**src/rtl/board_scanner_if.sv**
```systemverilog
`default_nettype none
// ============================================================================
// Module      : board_scanner_if
// Description : Read bus between the board scanner and the board RAM.
//               The RAM registers the address once, so q/state follow the
//               address by one clock edge.
//   addr_macro  4  macro (sub-board) address, 1..9
//   addr_micro  4  micro (cell) address, 1..9
//   q           2  cell data of the registered address
//   state       2  macro result of the registered macro address
// Revision    : 1.0 - initial release
// ============================================================================
interface board_scanner_if;
    logic [3:0] addr_macro;
    logic [3:0] addr_micro;
    logic [1:0] q;
    logic [1:0] state;

    modport master (
        output addr_macro,
        output addr_micro,
        input  q,
        input  state
    );

    modport slave (
        input  addr_macro,
        input  addr_micro,
        output q,
        output state
    );
endinterface
`default_nettype wire

```
**src/rtl/board_scanner.sv**
```systemverilog
`default_nettype none
// ============================================================================
// Module      : board_scanner
// Description : Read-side master for the board RAM. On iniciar it sweeps the
//               RAM addresses over the playable cells, captures cell values
//               and macro results, streams cells to the display path and
//               finally resolves the global ultimate-tic-tac-toe winner.
// Ports       : clk, clear (sync active-high reset), iniciar (start pulse)
//               ram          RAM read bus (addresses out, q/state in)
//               cell_*       captured-cell stream (cell_valid strobe)
//               macro_states 2 bits per macro, macro m at [2m-1:2m-2]
//               vencedor     global result (00 run, 01 P1, 10 P2, 11 draw)
//               ocupado      scan in progress
//               pronto       one-cycle pulse: results are final
// Config      : BOARD_SCAN_CELL_STREAM_EN - full 81-cell sweep with cell
//               stream. Undefined: only (m,1) is read, cell_* tied to 0.
// Revision    : 1.0 - initial release
// ============================================================================
module board_scanner (
    input  wire logic          clk,
    input  wire logic          clear,
    input  wire logic          iniciar,
    board_scanner_if.master    ram,
    output logic               cell_valid,
    output logic [3:0]         cell_macro,
    output logic [3:0]         cell_micro,
    output logic [1:0]         cell_data,
    output logic [17:0]        macro_states,
    output logic [1:0]         vencedor,
    output logic               ocupado,
    output logic               pronto
);

`ifdef BOARD_SCAN_CELL_STREAM_EN
    localparam logic [3:0] c_last_micro = 4'd9;
`else
    localparam logic [3:0] c_last_micro = 4'd1;
`endif

    typedef enum logic [1:0] {
        OCIOSO = 2'd0,
        VARRE  = 2'd1,
        ESCOAR = 2'd2,
        FINAL  = 2'd3
    } state_t;

    state_t      state_q, state_d;
    logic [3:0]  addr_macro_q, addr_macro_d;
    logic [3:0]  addr_micro_q, addr_micro_d;
    // Stage 0 tracks the address register, stage 1 the RAM's own address
    // register; the cell data matching stage 1 is on q.
    logic        s0_vld_q, s0_vld_d;
    logic [3:0]  s0_mac_q, s0_mac_d;
    logic [3:0]  s0_mic_q, s0_mic_d;
    logic        s1_vld_q, s1_vld_d;
    logic [3:0]  s1_mac_q, s1_mac_d;
    logic [3:0]  s1_mic_q, s1_mic_d;
    logic [17:0] macro_states_q, macro_states_d;
    logic [1:0]  vencedor_q, vencedor_d;
    logic        ocupado_q, ocupado_d;
    logic        pronto_q, pronto_d;

    logic [3:0]  w_next_macro;
    logic [3:0]  w_next_micro;
    logic        w_last_issue;
    logic        w_last_capture;
    logic        w_slot_done;
    logic [1:0]  w_winner;

    // True when any of the 8 board lines holds three results equal to p.
    function automatic logic f_has_line(input logic [17:0] ms, input logic [1:0] p);
        logic [8:0] hit;
        for (int i = 0; i < 9; i++) begin
            hit[i] = (ms[2*i +: 2] == p);
        end
        return (hit[0] & hit[1] & hit[2]) | (hit[3] & hit[4] & hit[5]) |
               (hit[6] & hit[7] & hit[8]) | (hit[0] & hit[3] & hit[6]) |
               (hit[1] & hit[4] & hit[7]) | (hit[2] & hit[5] & hit[8]) |
               (hit[0] & hit[4] & hit[8]) | (hit[2] & hit[4] & hit[6]);
    endfunction

    function automatic logic [1:0] f_winner(input logic [17:0] ms);
        logic full;
        full = 1'b1;
        for (int i = 0; i < 9; i++) begin
            if (ms[2*i +: 2] == 2'b00) begin
                full = 1'b0;
            end
        end
        // Draw macros (11) never match 01 or 10, so they block lines.
        if (f_has_line(ms, 2'b01)) begin
            return 2'b01;
        end else if (f_has_line(ms, 2'b10)) begin
            return 2'b10;
        end else if (full) begin
            return 2'b11;
        end
        return 2'b00;
    endfunction

    // Address sequencing
    always_comb begin
`ifdef BOARD_SCAN_CELL_STREAM_EN
        if (addr_micro_q == 4'd9) begin
            w_next_macro = addr_macro_q + 4'd1;
            w_next_micro = 4'd1;
        end else begin
            w_next_macro = addr_macro_q;
            w_next_micro = addr_micro_q + 4'd1;
        end
`else
        w_next_macro = addr_macro_q + 4'd1;
        w_next_micro = 4'd1;
`endif
        w_last_issue   = (w_next_macro == 4'd9) && (w_next_micro == c_last_micro);
        w_last_capture = s1_vld_q && (s1_mac_q == 4'd9) && (s1_mic_q == c_last_micro);
        // The macro result is taken with the last micro of each macro; with
        // only micro 1 issued this is every capture.
        w_slot_done    = s1_vld_q && (s1_mic_q == c_last_micro);
        w_winner       = f_winner(macro_states_q);
    end

    // Next-state and datapath
    always_comb begin
        state_d        = state_q;
        addr_macro_d   = addr_macro_q;
        addr_micro_d   = addr_micro_q;
        s0_vld_d       = 1'b0;
        s0_mac_d       = s0_mac_q;
        s0_mic_d       = s0_mic_q;
        s1_vld_d       = s0_vld_q;
        s1_mac_d       = s0_mac_q;
        s1_mic_d       = s0_mic_q;
        macro_states_d = macro_states_q;
        vencedor_d     = vencedor_q;
        ocupado_d      = ocupado_q;
        pronto_d       = 1'b0;

        case (state_q)
            OCIOSO: begin
                if (iniciar) begin
                    state_d        = VARRE;
                    addr_macro_d   = 4'd1;
                    addr_micro_d   = 4'd1;
                    s0_vld_d       = 1'b1;
                    s0_mac_d       = 4'd1;
                    s0_mic_d       = 4'd1;
                    macro_states_d = 18'd0;
                    ocupado_d      = 1'b1;
                end
            end
            VARRE: begin
                addr_macro_d = w_next_macro;
                addr_micro_d = w_next_micro;
                s0_vld_d     = 1'b1;
                s0_mac_d     = w_next_macro;
                s0_mic_d     = w_next_micro;
                if (w_last_issue) begin
                    state_d = ESCOAR;
                end
            end
            ESCOAR: begin
                if (w_last_capture) begin
                    state_d = FINAL;
                end
            end
            FINAL: begin
                vencedor_d = w_winner;
                pronto_d   = 1'b1;
                ocupado_d  = 1'b0;
                state_d    = OCIOSO;
            end
            default: begin
                state_d = OCIOSO;
            end
        endcase

        if (w_slot_done) begin
            for (int m = 1; m <= 9; m++) begin
                if (s1_mac_q == 4'(m)) begin
                    macro_states_d[2*m-2 +: 2] = ram.state;
                end
            end
        end
    end

    always_ff @(posedge clk) begin
        if (clear) begin
            state_q        <= OCIOSO;
            addr_macro_q   <= 4'd0;
            addr_micro_q   <= 4'd0;
            s0_vld_q       <= 1'b0;
            s0_mac_q       <= 4'd0;
            s0_mic_q       <= 4'd0;
            s1_vld_q       <= 1'b0;
            s1_mac_q       <= 4'd0;
            s1_mic_q       <= 4'd0;
            macro_states_q <= 18'd0;
            vencedor_q     <= 2'b00;
            ocupado_q      <= 1'b0;
            pronto_q       <= 1'b0;
        end else begin
            state_q        <= state_d;
            addr_macro_q   <= addr_macro_d;
            addr_micro_q   <= addr_micro_d;
            s0_vld_q       <= s0_vld_d;
            s0_mac_q       <= s0_mac_d;
            s0_mic_q       <= s0_mic_d;
            s1_vld_q       <= s1_vld_d;
            s1_mac_q       <= s1_mac_d;
            s1_mic_q       <= s1_mic_d;
            macro_states_q <= macro_states_d;
            vencedor_q     <= vencedor_d;
            ocupado_q      <= ocupado_d;
            pronto_q       <= pronto_d;
        end
    end

`ifdef BOARD_SCAN_CELL_STREAM_EN
    logic       cell_valid_q, cell_valid_d;
    logic [3:0] cell_macro_q, cell_macro_d;
    logic [3:0] cell_micro_q, cell_micro_d;
    logic [1:0] cell_data_q, cell_data_d;

    // Capture registers hold the last cell; only the strobe is one cycle.
    always_comb begin
        cell_valid_d = s1_vld_q;
        cell_macro_d = cell_macro_q;
        cell_micro_d = cell_micro_q;
        cell_data_d  = cell_data_q;
        if (s1_vld_q) begin
            cell_macro_d = s1_mac_q;
            cell_micro_d = s1_mic_q;
            cell_data_d  = ram.q;
        end
    end

    always_ff @(posedge clk) begin
        if (clear) begin
            cell_valid_q <= 1'b0;
            cell_macro_q <= 4'd0;
            cell_micro_q <= 4'd0;
            cell_data_q  <= 2'b00;
        end else begin
            cell_valid_q <= cell_valid_d;
            cell_macro_q <= cell_macro_d;
            cell_micro_q <= cell_micro_d;
            cell_data_q  <= cell_data_d;
        end
    end

    assign cell_valid = cell_valid_q;
    assign cell_macro = cell_macro_q;
    assign cell_micro = cell_micro_q;
    assign cell_data  = cell_data_q;
`else
    logic w_unused_q;
    assign w_unused_q = ^ram.q;

    assign cell_valid = 1'b0;
    assign cell_macro = 4'd0;
    assign cell_micro = 4'd0;
    assign cell_data  = 2'b00;
`endif

    assign ram.addr_macro = addr_macro_q;
    assign ram.addr_micro = addr_micro_q;
    assign macro_states   = macro_states_q;
    assign vencedor       = vencedor_q;
    assign ocupado        = ocupado_q;
    assign pronto         = pronto_q;

endmodule
`default_nettype wire

```
**src/flat_wrapper.sv**
```systemverilog
// flat-port wrapper written by rule: the top's interface ports become plain ports
module board_scanner_flat 
  (clk, clear, iniciar, cell_valid, cell_macro, cell_micro, cell_data, macro_states, vencedor, ocupado, pronto, ram_addr_macro, ram_addr_micro, ram_q, ram_state);
  board_scanner_if ram_i ();
  input  wire logic clk;
  input  wire logic clear;
  input  wire logic iniciar;
  output logic cell_valid;
  output logic [3:0] cell_macro;
  output logic [3:0] cell_micro;
  output logic [1:0] cell_data;
  output logic [17:0] macro_states;
  output logic [1:0] vencedor;
  output logic ocupado;
  output logic pronto;
  output wire logic [$bits(ram_i.addr_macro)-1:0] ram_addr_macro;
  output wire logic [$bits(ram_i.addr_micro)-1:0] ram_addr_micro;
  input wire logic [$bits(ram_i.q)-1:0] ram_q;
  input wire logic [$bits(ram_i.state)-1:0] ram_state;
  assign ram_addr_macro = ram_i.addr_macro;
  assign ram_addr_micro = ram_i.addr_micro;
  assign ram_i.q = ram_q;
  assign ram_i.state = ram_state;
  board_scanner u_core (.clk(clk), .clear(clear), .iniciar(iniciar), .ram(ram_i), .cell_valid(cell_valid), .cell_macro(cell_macro), .cell_micro(cell_micro), .cell_data(cell_data), .macro_states(macro_states), .vencedor(vencedor), .ocupado(ocupado), .pronto(pronto));
endmodule
```
**config.mk**
```make
export PLATFORM = asap7
export DESIGN_NAME = board_scanner_flat
export DESIGN_NICKNAME = d
export VERILOG_FILES = /design/src/rtl/board_scanner_if.sv /design/src/rtl/board_scanner.sv /design/src/flat_wrapper.sv
export SDC_FILE = /design/constraint.sdc
export NUM_CORES = 1
export LEC_CHECK = 0
export BUFFER_PORTS_ARGS = -buffer_cell BUFx4_ASAP7_75t_R
export CAP_MARGIN = 25
export CELL_PAD_IN_SITES_DETAIL_PLACEMENT = 1
export CELL_PAD_IN_SITES_GLOBAL_PLACEMENT = 1
export CORE_AREA = 1 1 9.4 9.6
export CORNER = BC
export CTS_CLUSTER_SIZE = 40
export DETAILED_ROUTE_END_ITERATION = 10
export DIE_AREA = 0 0 10.4 10.6
export PLACE_DENSITY_LB_ADDON = 0.1
export SYNTH_ARGS = -nofsm -noshare
export SYNTH_HDL_FRONTEND = slang
export SYNTH_SLANG_ARGS = --single-unit
export TNS_END_PERCENT = 50
```
**constraint.sdc**
```tcl
# times in ps, capacitances in fF
create_clock -name clk -period 170 [get_ports clk]
set_input_delay 34 -clock clk [delete_from_list [all_inputs] [get_ports clk]]
set_output_delay 34 -clock clk [all_outputs]
set_load 1 [all_outputs]
```
==> impl_metrics.py, run 1 <==
metrics = {
    "status": {
        "outcome": "completed",
    },
    "route": {
        "post_drt_via_cell_ratio": 6.236,
        "postRouteAntennaNets": 0,
        "wl_um": 605,
        "routed-via-count": 2164,
        "drc": 0,
        "post_drt_wl_per_cell_um": 1.744,
        "number_of_detailed_routing_iterations_run_before_antenna_repair": 3,
        "drt_iter0_markers": 56,
    },
    "min_path": {
        "hold_end": "u_core.ram.addr_macro[3]",
        "hold_class": "input pin to flop",
        "timing.hold.worst_path_depth": 2,
        "timing.hold.worst.start": "clear",
    },
    "cts": {
        "number_of_buffers_inserted_during_clock_tree_synthesis": 5,
        "cts_root_buffer": "BUFx2",
        "clkSlewWorstSetupHoldPaths_ps": 25,
        "clkSinkCount": 36,
        "insertion_delay_ps": 39,
        "cts_tree": "built",
        "cts.path.max_buffers": 2,
        "cts_max_level": 2,
    },
    "grt": {
        "grt_pass1_vias": 2092,
        "track_usage_pct": 6.726,
        "grt.overflow.total": 0,
        "grt_pass1_wl_um": 957,
        "maximum_number_of_pins_on_one_net_before_global_route_repair": 18,
    },
    "layout": {
        "post-route-util_pct": 49.16,
        "fin_area_um2": 34.44,
        "layout.cells.non_filler": 347,
        "layout.filler_cells": 502,
        "layout-drive-gt1-share_pct": 29.12,
        "antenna-diode-count": 0,
        "layout_common_cells": "INVx1 (36), DFFHQNx1 (34), BUFx4 (31), OR3x1 (23)",
        "finish.net_count": 291,
        "flow.area_growth_from_synthesis_pct": 19.72,
        "layout.cells.most_common": "INVx1",
    },
    "synth": {
        "synth.ff_latch_count": 36,
        "synth.yosys.warnings": 1,
        "synth_largest_type_area_fraction_pct": 36.49,
        "postSynthCellCount": 244,
        "syn_avg_cell_area_um2": 0.1179,
        "seq_area_frac_synth_pct": 36.49,
        "synth.top_cells.by_area": "DFFHQNx1 (36%), OR3x1 (7.0%), AND4x1 (6.7%)",
        "netlist-cell-type-count": 26,
        "synth_top_cell_by_area": "DFFHQNx1",
        "syn-cell-area_um2": 28.77,
    },
    "timing": {
        "unrepaired_setup_endpoints_after_global_routing": "yes",
        "period_minus_slack_ps": 168.4,
        "timing.slew.headroom_pct": 81.37,
        "whs_ps": 11.91,
        "transition_time_at_the_pin_with_the_least_slew_margin_ps": 59.61,
        "setup_clock_skew_after_layout_ps": 3.802,
        "timing_hold_violations_final": 0,
        "slew_viol_final": 0,
        "maximum_frequency_from_static_timing_analysis_mhz": 5938,
        "timing.final.setup_violations": 0,
        "finalSetupTns_ps": 0,
        "layout_worst_path_cycle_share_pct": 99.07,
    },
    "pwr": {
        "power.density_cell_area_mw_per_mm2": 16980,
        "standby_leakage_power_uw": 0.02195,
        "max-vdd-ir-drop_uv": 3982,
    },
    "critical_path": {
        "worst_setup_path_start_kind": "flop",
        "timing.critical_path.slowest_cell_delay_ps": 48,
        "r2r.worst_path.cells": 5,
        "family_with_the_most_delay_on_the_worst_path": "compound AO/OA/AOI/OAI gates",
        "cell_count_along_the_critical_path": 5,
        "cp_cell_sequence": "AO22x1 > AO221x1 > OR3x1 > OR4x1 > AOI221x1",
        "data_arrival_critical_path_ps": 196,
        "reg2reg_to": "u_core.vencedor[0]",
        "ff2ff_setup_slack_ps": 2,
        "cp_max_fo": 4,
        "timing.critical_path.required_ps": 198,
        "critical_path.endpoint_type": "flop",
        "crit_type": "flop to flop",
        "crit_buf_inv": 0,
        "r2r_start": "u_core.macro_states[13]",
        "cp_slowest_cell": "DFFHQNx1",
    },
    "placed_design": {
        "rd_place_congestion": 0.5451,
        "post_dp_cell_area_um2": 33.48,
        "port_buffers": 31,
        "hpwlAfterDp_um": 493.5,
        "place.detailed.instances": 337,
    },
    "floorplan": {
        "fp.dieArea_um2": 110.2,
        "initial_core_utilization_pct": 41.06,
        "floorplan.io_pins": 48,
        "floorplan.rows": 31,
        "floorplan.core_area_um2": 70.06,
        "die_width_um": 10.40,
        "chip_height_um": 10.60,
    },
    "job": {
        "max_cap_violations": 0,
    },
}
==> cell usage after synthesis, drive strengths merged <==
cell type	number
INV	37
DFFHQN	36
BUF	24
OR3	23
AND4	21
NAND2	19
AOI21	15
AND2	13
NOR2	12
AND3	9
AO21	6
OR4	5
OA211	4
AO22	3
OA21	3
AND5	2
AOI221	2
OA31	2
OAI21	2
OR2	2
AO221	1
AO222	1
OA221	1
TIELO	1
==> layout make-up <==
class                           count  area (um2)  share of cell area (%)
Tap cell                           62       1.808                   5.250
Multi-Input combinational cell    146       14.81                   43.01
Clock inverter                      1     0.07290                  0.2117
Timing Repair Buffer               44       4.301                   12.49
Clock buffer                        7      0.6707                   1.947
Tie cell                           14      0.6124                   1.778
Inverter                           37       1.633                   4.742
Sequential cell                    36       10.53                   30.57
==> what timing repair did <==
item | CTS | global route
setup buffers | 1 | 1
hold buffers | 0 | 0
resized for setup | 0 | 3
endpoints found under the setup margin | 2 | 4
pin swaps | 1 | 0
==> report_power, final <==
group	internal [uW]	switching [uW]
combinational	21.0	31.2
sequential	326	8.08
clock	89.9	108
total	437	147
==> registers in the layout, summed over array words and instances, names as in the netlist <==
signal / count
u_core.macro_states: 18
u_core.ocupado: 1
u_core.pronto: 1
u_core.ram.addr_macro: 4
u_core.ram.addr_micro: 1
u_core.s0_vld_q: 1
u_core.s1_mac_q: 4
u_core.s1_mic_q: 1
u_core.s1_vld_q: 1
u_core.state_q: 2
u_core.vencedor: 2
==> kinds of logic (layout without fill, tap and decap cells) <==
group           after synthesis  in the layout  synth area share [%]
compound gates               40             40                 17.64
flops                        36             36                 36.49
buf+inv                      61             89                 11.86
simple gates                106            106                 33.86
other cells                   1             14                0.1521
==> stage by stage <==
stage	total power (uW)	setup slack, ps
floorplan	395.1	6.035
global placement	399.7	4.365
detailed placement	399.6	3.483
CTS	588.5	1.154
global route	599.1	-2.366
finish	584.7	1.582
==> per-layer routing <==
layer / vias to the layer above / GRT usage [%] / routed length, um
M7: - / 0 / 0
M6: 0 / 0 / 0
M5: 0 / 1.771 / 17
M4: 27 / 2.141 / 43
M3: 92 / 13.59 / 290
M2: 1160 / 15.08 / 254
M1: 885 / - / -
==> how the worst max path moves through the flow <==
stage                            startpoint            endpoint  slack (ps)
global route        u_core.macro_states[13]  u_core.vencedor[0]          -2
CTS                 u_core.macro_states[13]  u_core.vencedor[0]           1
finish              u_core.macro_states[13]  u_core.vencedor[0]           2
floorplan           u_core.macro_states[12]  u_core.vencedor[0]           6
global placement    u_core.macro_states[13]  u_core.vencedor[0]           4
detailed placement  u_core.macro_states[13]  u_core.vencedor[0]           3
(Power assumes the default switching activity.)
==> inputs of run 2 (changes only) <==
==> constraint.sdc (replaced) <==
# times in ps, capacitances in fF
create_clock -name clk -period 180 [get_ports clk]
set_input_delay 36 -clock clk [delete_from_list [all_inputs] [get_ports clk]]
set_output_delay 36 -clock clk [all_outputs]
set_load 1 [all_outputs]
==> run 2 against run 1 <==
Hold slack gained 0.92 ps. Fmax shrank 3.2%. Total power grew 7.6%. Critical path depth is the same. Sequential share of layout area grew 0.097 points. Via count grew 0.74%. Final cell count shrank 1.7%. Sequential cell count is the same. Register-to-register slack gained 4 ps. Combinational power shrank 4.8%. Count of clock-buffer cells in the layout is the same. Sequential power shrank 5%. Largest cell class unchanged.
==> impl_metrics.py, run 2 (synthesis results as in run 1) <==
metrics = {
    "timing": {
        "transition_time_at_the_pin_with_the_least_slew_margin_ps": 61.29,
        "finalSetupTns_ps": 0,
        "timing_hold_violations_final": 0,
        "setup_slack_ps": 6.038,
        "timing.final.setup_violations": 0,
        "unrepaired_setup_endpoints_after_global_routing": "no",
        "setup_clock_skew_after_layout_ps": 4.115,
        "maximum_frequency_from_static_timing_analysis_mhz": 5748,
        "timing.slew.headroom_pct": 80.85,
        "slew_viol_final": 0,
        "layout_worst_path_cycle_share_pct": 96.65,
        "period_minus_slack_ps": 174.0,
    },
    "floorplan": {
        "floorplan.core_area_um2": 70.06,
        "floorplan.rows": 31,
        "floorplan.io_pins": 48,
        "fp.dieArea_um2": 110.2,
        "chip_height_um": 10.60,
        "die_width_um": 10.40,
        "initial_core_utilization_pct": 41.06,
    },
    "critical_path": {
        "r2r.worst_path.cells": 5,
        "crit_buf_inv": 0,
        "cp_cell_sequence": "AO22x1 > AO221x1 > OR3x1 > OR4x1 > AOI221x1",
        "critical_path.endpoint_type": "flop",
        "cp_max_fo": 5,
        "worst_setup_path_start_kind": "flop",
        "setup.worst_path.start": "u_core.macro_states[13]",
        "family_with_the_most_delay_on_the_worst_path": "compound AO/OA/AOI/OAI gates",
        "cell_count_along_the_critical_path": 5,
        "timing.critical_path.slowest_cell_delay_ps": 52,
        "crit_type": "flop to flop",
        "cp_slowest_cell": "DFFHQNx1",
        "data_arrival_critical_path_ps": 203,
        "timing.critical_path.required_ps": 209,
        "r2r_start": "u_core.macro_states[13]",
    },
    "route": {
        "drt_iter0_markers": 33,
        "routed-via-count": 2180,
        "post_drt_wl_per_cell_um": 1.815,
        "post_drt_via_cell_ratio": 6.393,
        "drc": 0,
        "postRouteAntennaNets": 0,
        "wl_um": 619,
        "number_of_detailed_routing_iterations_run_before_antenna_repair": 4,
    },
    "cts": {
        "clkSlewWorstSetupHoldPaths_ps": 26,
        "cts_repair_resize_count": 0,
        "postCtsHoldBufs": 0,
        "cts_max_level": 2,
        "cts_root_buffer": "BUFx2",
        "clkSinkCount": 36,
        "cts.repair_timing.setup_buffer_count": 0,
        "number_of_buffers_inserted_during_clock_tree_synthesis": 5,
        "insertion_delay_ps": 40,
        "cts.path.max_buffers": 2,
        "cts_tree": "built",
    },
    "min_path": {
        "hold_class": "input pin to flop",
        "timing.hold.worst_path_depth": 2,
        "timing.hold.worst.start": "clear",
    },
    "placed_design": {
        "rd_place_congestion": 0.5455,
        "hpwlAfterDp_um": 492.1,
        "port_buffers": 31,
        "placement.setup.worst_slack_ps": 9.579,
    },
    "grt": {
        "grt.overflow.total": 0,
        "grt_pass1_wl_um": 991,
        "grt_pass1_vias": 2070,
        "maximum_number_of_pins_on_one_net_before_global_route_repair": 18,
        "track_usage_pct": 7.009,
    },
    "layout": {
        "layout.cells.most_common": "INVx1",
        "layout-drive-gt1-share_pct": 26.52,
        "finish.net_count": 285,
        "flow.area_growth_from_synthesis_pct": 19.01,
        "antenna-diode-count": 0,
        "layout_common_cells": "INVx1 (37), DFFHQNx1 (36), BUFx4 (31), OR3x1 (23)",
        "largest_register_ffs": 18,
    },
    "pwr": {
        "power.density_cell_area_mw_per_mm2": 18380,
        "max-vdd-ir-drop_uv": 4667,
        "standby_leakage_power_uw": 0.02136,
    },
    "job": {
        "max_cap_violations": 0,
    },
    "status": {
        "outcome": "completed",
    },
}
==> run 2: changes by cell type in the layout (fill, tap and decap cells not counted), sizes merged <==
cell | previous run | this run
BUF | 51 | 45
==> run 2: final timing paths <==
path | to | slack (ps)
worst max-delay path | u_core.vencedor[0] | 6
worst min-delay path | u_core.ram.addr_macro[3] | 13
worst max register to register | u_core.vencedor[0] | 6
worst min register to register | u_core.s1_vld_q | 32
==> run 2: layer usage <==
metal	up-vias	wire, um	global-route usage (%)	part of all wire [%]
M7	-	0	0	0
M6	0	0	0	0
M5	0	21	2.232	3.4
M4	29	38	2.431	6.1
M3	97	302	13.96	49
M2	1181	256	15.47	41
M1	873	-	-	-
==> run 2: layout make-up <==
| cell class | count | area, um2 |
|---|---|---|
| clock inverter | 1 | 0.07290 |
| inverter | 37 | 1.618 |
| fill | 510 | 35.82 |
| timing repair buffer | 38 | 3.776 |
| clock buffer | 7 | 1.035 |
| multi-input combinational | 146 | 14.81 |
| tap | 62 | 1.808 |
| tie | 14 | 0.6124 |
| sequential | 36 | 10.50 |
==> run 2: worst reg2reg max path, stage by stage (launching register included) <==
cell and delay (ps):
DFFHQNx1 52, AO22x1 23, AO221x1 23, OR3x1 27
OR4x1 29, AOI221x1 11
==> run 2: report_power, final <==
part	leakage, uW	switching, uW	internal, uW
Combinational	0.0145	29.9	19.8
Sequential	0.00589	7.72	308
Clock	0.000951	112	152
Total	0.0214	149	480
==> run 2: through the flow <==
step                util, %  instances  cell area, um2  hold WS (ps)  total power (uW)
global route          48.87        341           34.23         11.99             643.8
CTS                   48.87        341           34.23         12.20             631.9
finish                48.87        341           34.23         12.83             629.3
floorplan                 -        257           29.34         32.84             373.2
detailed placement    47.28        333           33.13         34.22             377.7
global placement      47.28        333           33.13         33.10             377.4
==> inputs of run 3 (changes only) <==
--- a/config.mk
+++ b/config.mk
@@ -7,13 +7,13 @@
 export LEC_CHECK = 0
 export BUFFER_PORTS_ARGS = -buffer_cell BUFx4_ASAP7_75t_R
 export CAP_MARGIN = 25
-export CELL_PAD_IN_SITES_DETAIL_PLACEMENT = 1
-export CELL_PAD_IN_SITES_GLOBAL_PLACEMENT = 1
-export CORE_AREA = 1 1 9.4 9.6
+export CELL_PAD_IN_SITES_DETAIL_PLACEMENT = 0
+export CELL_PAD_IN_SITES_GLOBAL_PLACEMENT = 2
+export CORE_AREA = 1 1 10.3 10.5
 export CORNER = BC
 export CTS_CLUSTER_SIZE = 40
 export DETAILED_ROUTE_END_ITERATION = 10
-export DIE_AREA = 0 0 10.4 10.6
+export DIE_AREA = 0 0 11.3 11.5
 export PLACE_DENSITY_LB_ADDON = 0.1
 export SYNTH_ARGS = -nofsm -noshare
 export SYNTH_HDL_FRONTEND = slang
==> constraint.sdc (replaced) <==
# times in ps, capacitances in fF
create_clock -name clk -period 170 [get_ports clk]
set_input_delay 34 -clock clk [delete_from_list [all_inputs] [get_ports clk]]
set_output_delay 34 -clock clk [all_outputs]
set_load 1 [all_outputs]
==> run 3 against run 2 <==
Count of clock-buffer cells in the layout up 1. Largest cell class unchanged. Highest routed layer unchanged. First-iteration DRC count up 12%. Hold slack worse by 1.8 ps. Final cell count up 3.8%. Sequential share of layout area down 0.61 points.
==> impl_metrics.py, run 3 (synthesis results as in run 1) <==
metrics = {
    "layout": {
        "layout-drive-gt1-share_pct": 30.77,
        "largest_register_ffs": 18,
        "post-route-util_pct": 41.43,
        "layout_common_cells": "INVx1 (34), DFFHQNx1 (32), BUFx4 (31), OR3x1 (23)",
        "layout.cells.most_common": "INVx1",
        "layout.filler_cells": 463,
        "flow.area_growth_from_synthesis_pct": 22.10,
        "finish.net_count": 292,
        "antenna-diode-count": 0,
    },
    "route": {
        "routed-via-count": 2127,
        "wl_m2_um": 269,
        "drt_iter0_markers": 37,
        "wl_um": 630,
        "postRouteAntennaNets": 0,
        "drc": 0,
        "number_of_detailed_routing_iterations_run_before_antenna_repair": 2,
        "routed-wl-m3_um": 289,
        "post_drt_wl_per_cell_um": 1.780,
        "post_drt_via_cell_ratio": 6.008,
        "dr_wl_m4_um": 45,
    },
    "critical_path": {
        "timing.critical_path.required_ps": 198,
        "setup.worst_path.start": "u_core.macro_states[13]",
        "data_arrival_critical_path_ps": 193,
        "worst_setup_path_start_kind": "flop",
        "r2r.worst_path.cells": 5,
        "cp_max_fo": 4,
        "ff2ff_setup_slack_ps": 5,
        "r2r_start": "u_core.macro_states[13]",
        "cp-endpoint": "u_core.vencedor[0]",
        "crit_type": "flop to flop",
        "reg2reg_to": "u_core.vencedor[0]",
        "critical_path.endpoint_type": "flop",
    },
    "cts": {
        "cts_max_level": 2,
        "cts.path.max_buffers": 2,
        "cts_root_buffer": "BUFx2",
        "number_of_buffers_inserted_during_clock_tree_synthesis": 5,
        "postCtsHoldBufs": 0,
        "insertion_delay_ps": 39,
        "cts_tree": "built",
        "clkSlewWorstSetupHoldPaths_ps": 27,
        "clkSinkCount": 36,
    },
    "floorplan": {
        "initial_core_utilization_pct": 33.93,
        "floorplan.rows": 34,
        "floorplan.core_area_um2": 84.77,
        "floorplan.io_pins": 48,
        "chip_height_um": 11.50,
        "fp.dieArea_um2": 130.0,
        "die_width_um": 11.30,
    },
    "grt": {
        "grt_pass1_wl_um": 990,
        "track_usage_pct": 6.030,
        "maximum_number_of_pins_on_one_net_before_global_route_repair": 18,
        "grt.overflow.total": 0,
        "grt_pass1_vias": 2057,
    },
    "pwr": {
        "switchingPower_uw": 152.4,
        "power.share.combinational_pct": 8.3,
        "standby_leakage_power_uw": 0.02272,
        "power_frac_seq_pct": 52.3,
        "internal_power_uw": 487.1,
        "switching_share_pct": 23.83,
        "clk_network_pwr_share_pct": 39.4,
        "power.density_cell_area_mw_per_mm2": 18210,
        "max-vdd-ir-drop_uv": 7114,
    },
    "placed_design": {
        "rd_place_congestion": 0.5189,
        "hpwlAfterDp_um": 510.1,
        "port_buffers": 31,
    },
    "status": {
        "outcome": "completed",
    },
    "timing": {
        "timing_hold_violations_final": 0,
        "timing.final.setup_violations": 0,
        "setup_clock_skew_after_layout_ps": 3.870,
        "layout_worst_path_cycle_share_pct": 96.91,
        "period_minus_slack_ps": 164.7,
        "transition_time_at_the_pin_with_the_least_slew_margin_ps": 59.51,
        "slew_viol_final": 0,
        "whs_ps": 11.00,
        "unrepaired_setup_endpoints_after_global_routing": "yes",
        "maximum_frequency_from_static_timing_analysis_mhz": 6070,
        "timing.slew.headroom_pct": 81.40,
    },
    "job": {
        "max_cap_violations": 0,
    },
    "min_path": {
        "hold_class": "input pin to flop",
    },
}
run 3: worst min path at each step:
stage                          startpoint                       end  slack (ps)  cells after the start
after floorplan           u_core.s0_vld_q           u_core.s1_vld_q          33                      1
after global placement    u_core.s0_vld_q           u_core.s1_vld_q          33                      1
after detailed placement  u_core.s0_vld_q           u_core.s1_vld_q          33                      1
after CTS                           clear  u_core.ram.addr_macro[3]          10                      2
after global routing                clear    u_core.macro_states[8]          10                      2
final                               clear  u_core.ram.addr_macro[3]          11                      2
run 3: cell type report:
cell class / instances / area, um2 / share of cell area (%)
Clock buffer: 8 / 0.9914 / 2.823
Timing Repair Buffer: 45 / 4.505 / 12.83
Tap cell: 68 / 1.983 / 5.645
Sequential cell: 36 / 10.56 / 30.05
Tie cell: 14 / 0.6124 / 1.743
Multi-Input combinational cell: 146 / 14.81 / 42.18
Inverter: 37 / 1.662 / 4.732
run 3: through the flow:
stage          area (um2)  TNS [ps]  power [uW]  std cells  setup WS (ps)
2_1_floorplan       29.34         0       395.1        257          6.035
3_5_place_dp        33.71         0       400.6        343          2.045
6_report            35.12         0       639.5        354          5.256
5_1_grt             35.12    -2.408       657.4        354         -2.320
3_3_place_gp        33.71         0       400.8        343          3.511
4_1_cts             34.79    -1.774       644.0        352         -1.774
run 3: power groups by stage:
stage / Clock (uW) / Combinational (uW) / Sequential [uW]
2_1_floorplan: 0 / 50.4 / 345
3_3_place_gp: 0 / 53.5 / 347
3_5_place_dp: 0 / 53.1 / 347
4_1_cts: 256 / 53.3 / 335
5_1_grt: 265 / 56.6 / 336
6_report: 252 / 52.9 / 335
run 3: repair_timing:
item                                    in CTS  in global routing
gates resized for setup                      0                  7
cloned                                       0                  0
pin swaps                                    1                  3
endpoints found under the setup margin       2                  8
setup buffers                                1                  2
run 3: layer usage:
| layer | share of wire, % | vias to the layer above | track usage [%] |
|---|---|---|---|
| M4 | 7.1 | 28 | 2.116 |
| M2 | 43 | 1116 | 14.03 |
| M7 | 0 | - | 0 |
| M3 | 46 | 96 | 11.33 |
| M5 | 4.1 | 0 | 2.153 |
| M6 | 0 | 0 | 0 |
| M1 | - | 887 | - |
run 3: worst max-delay path: stages (launching register included):
cell and delay (ps):
DFFHQNx1 48, AO22x1 23, AO221x1 23, OR3x1 23
OR4x1 25, AOI221x1 11
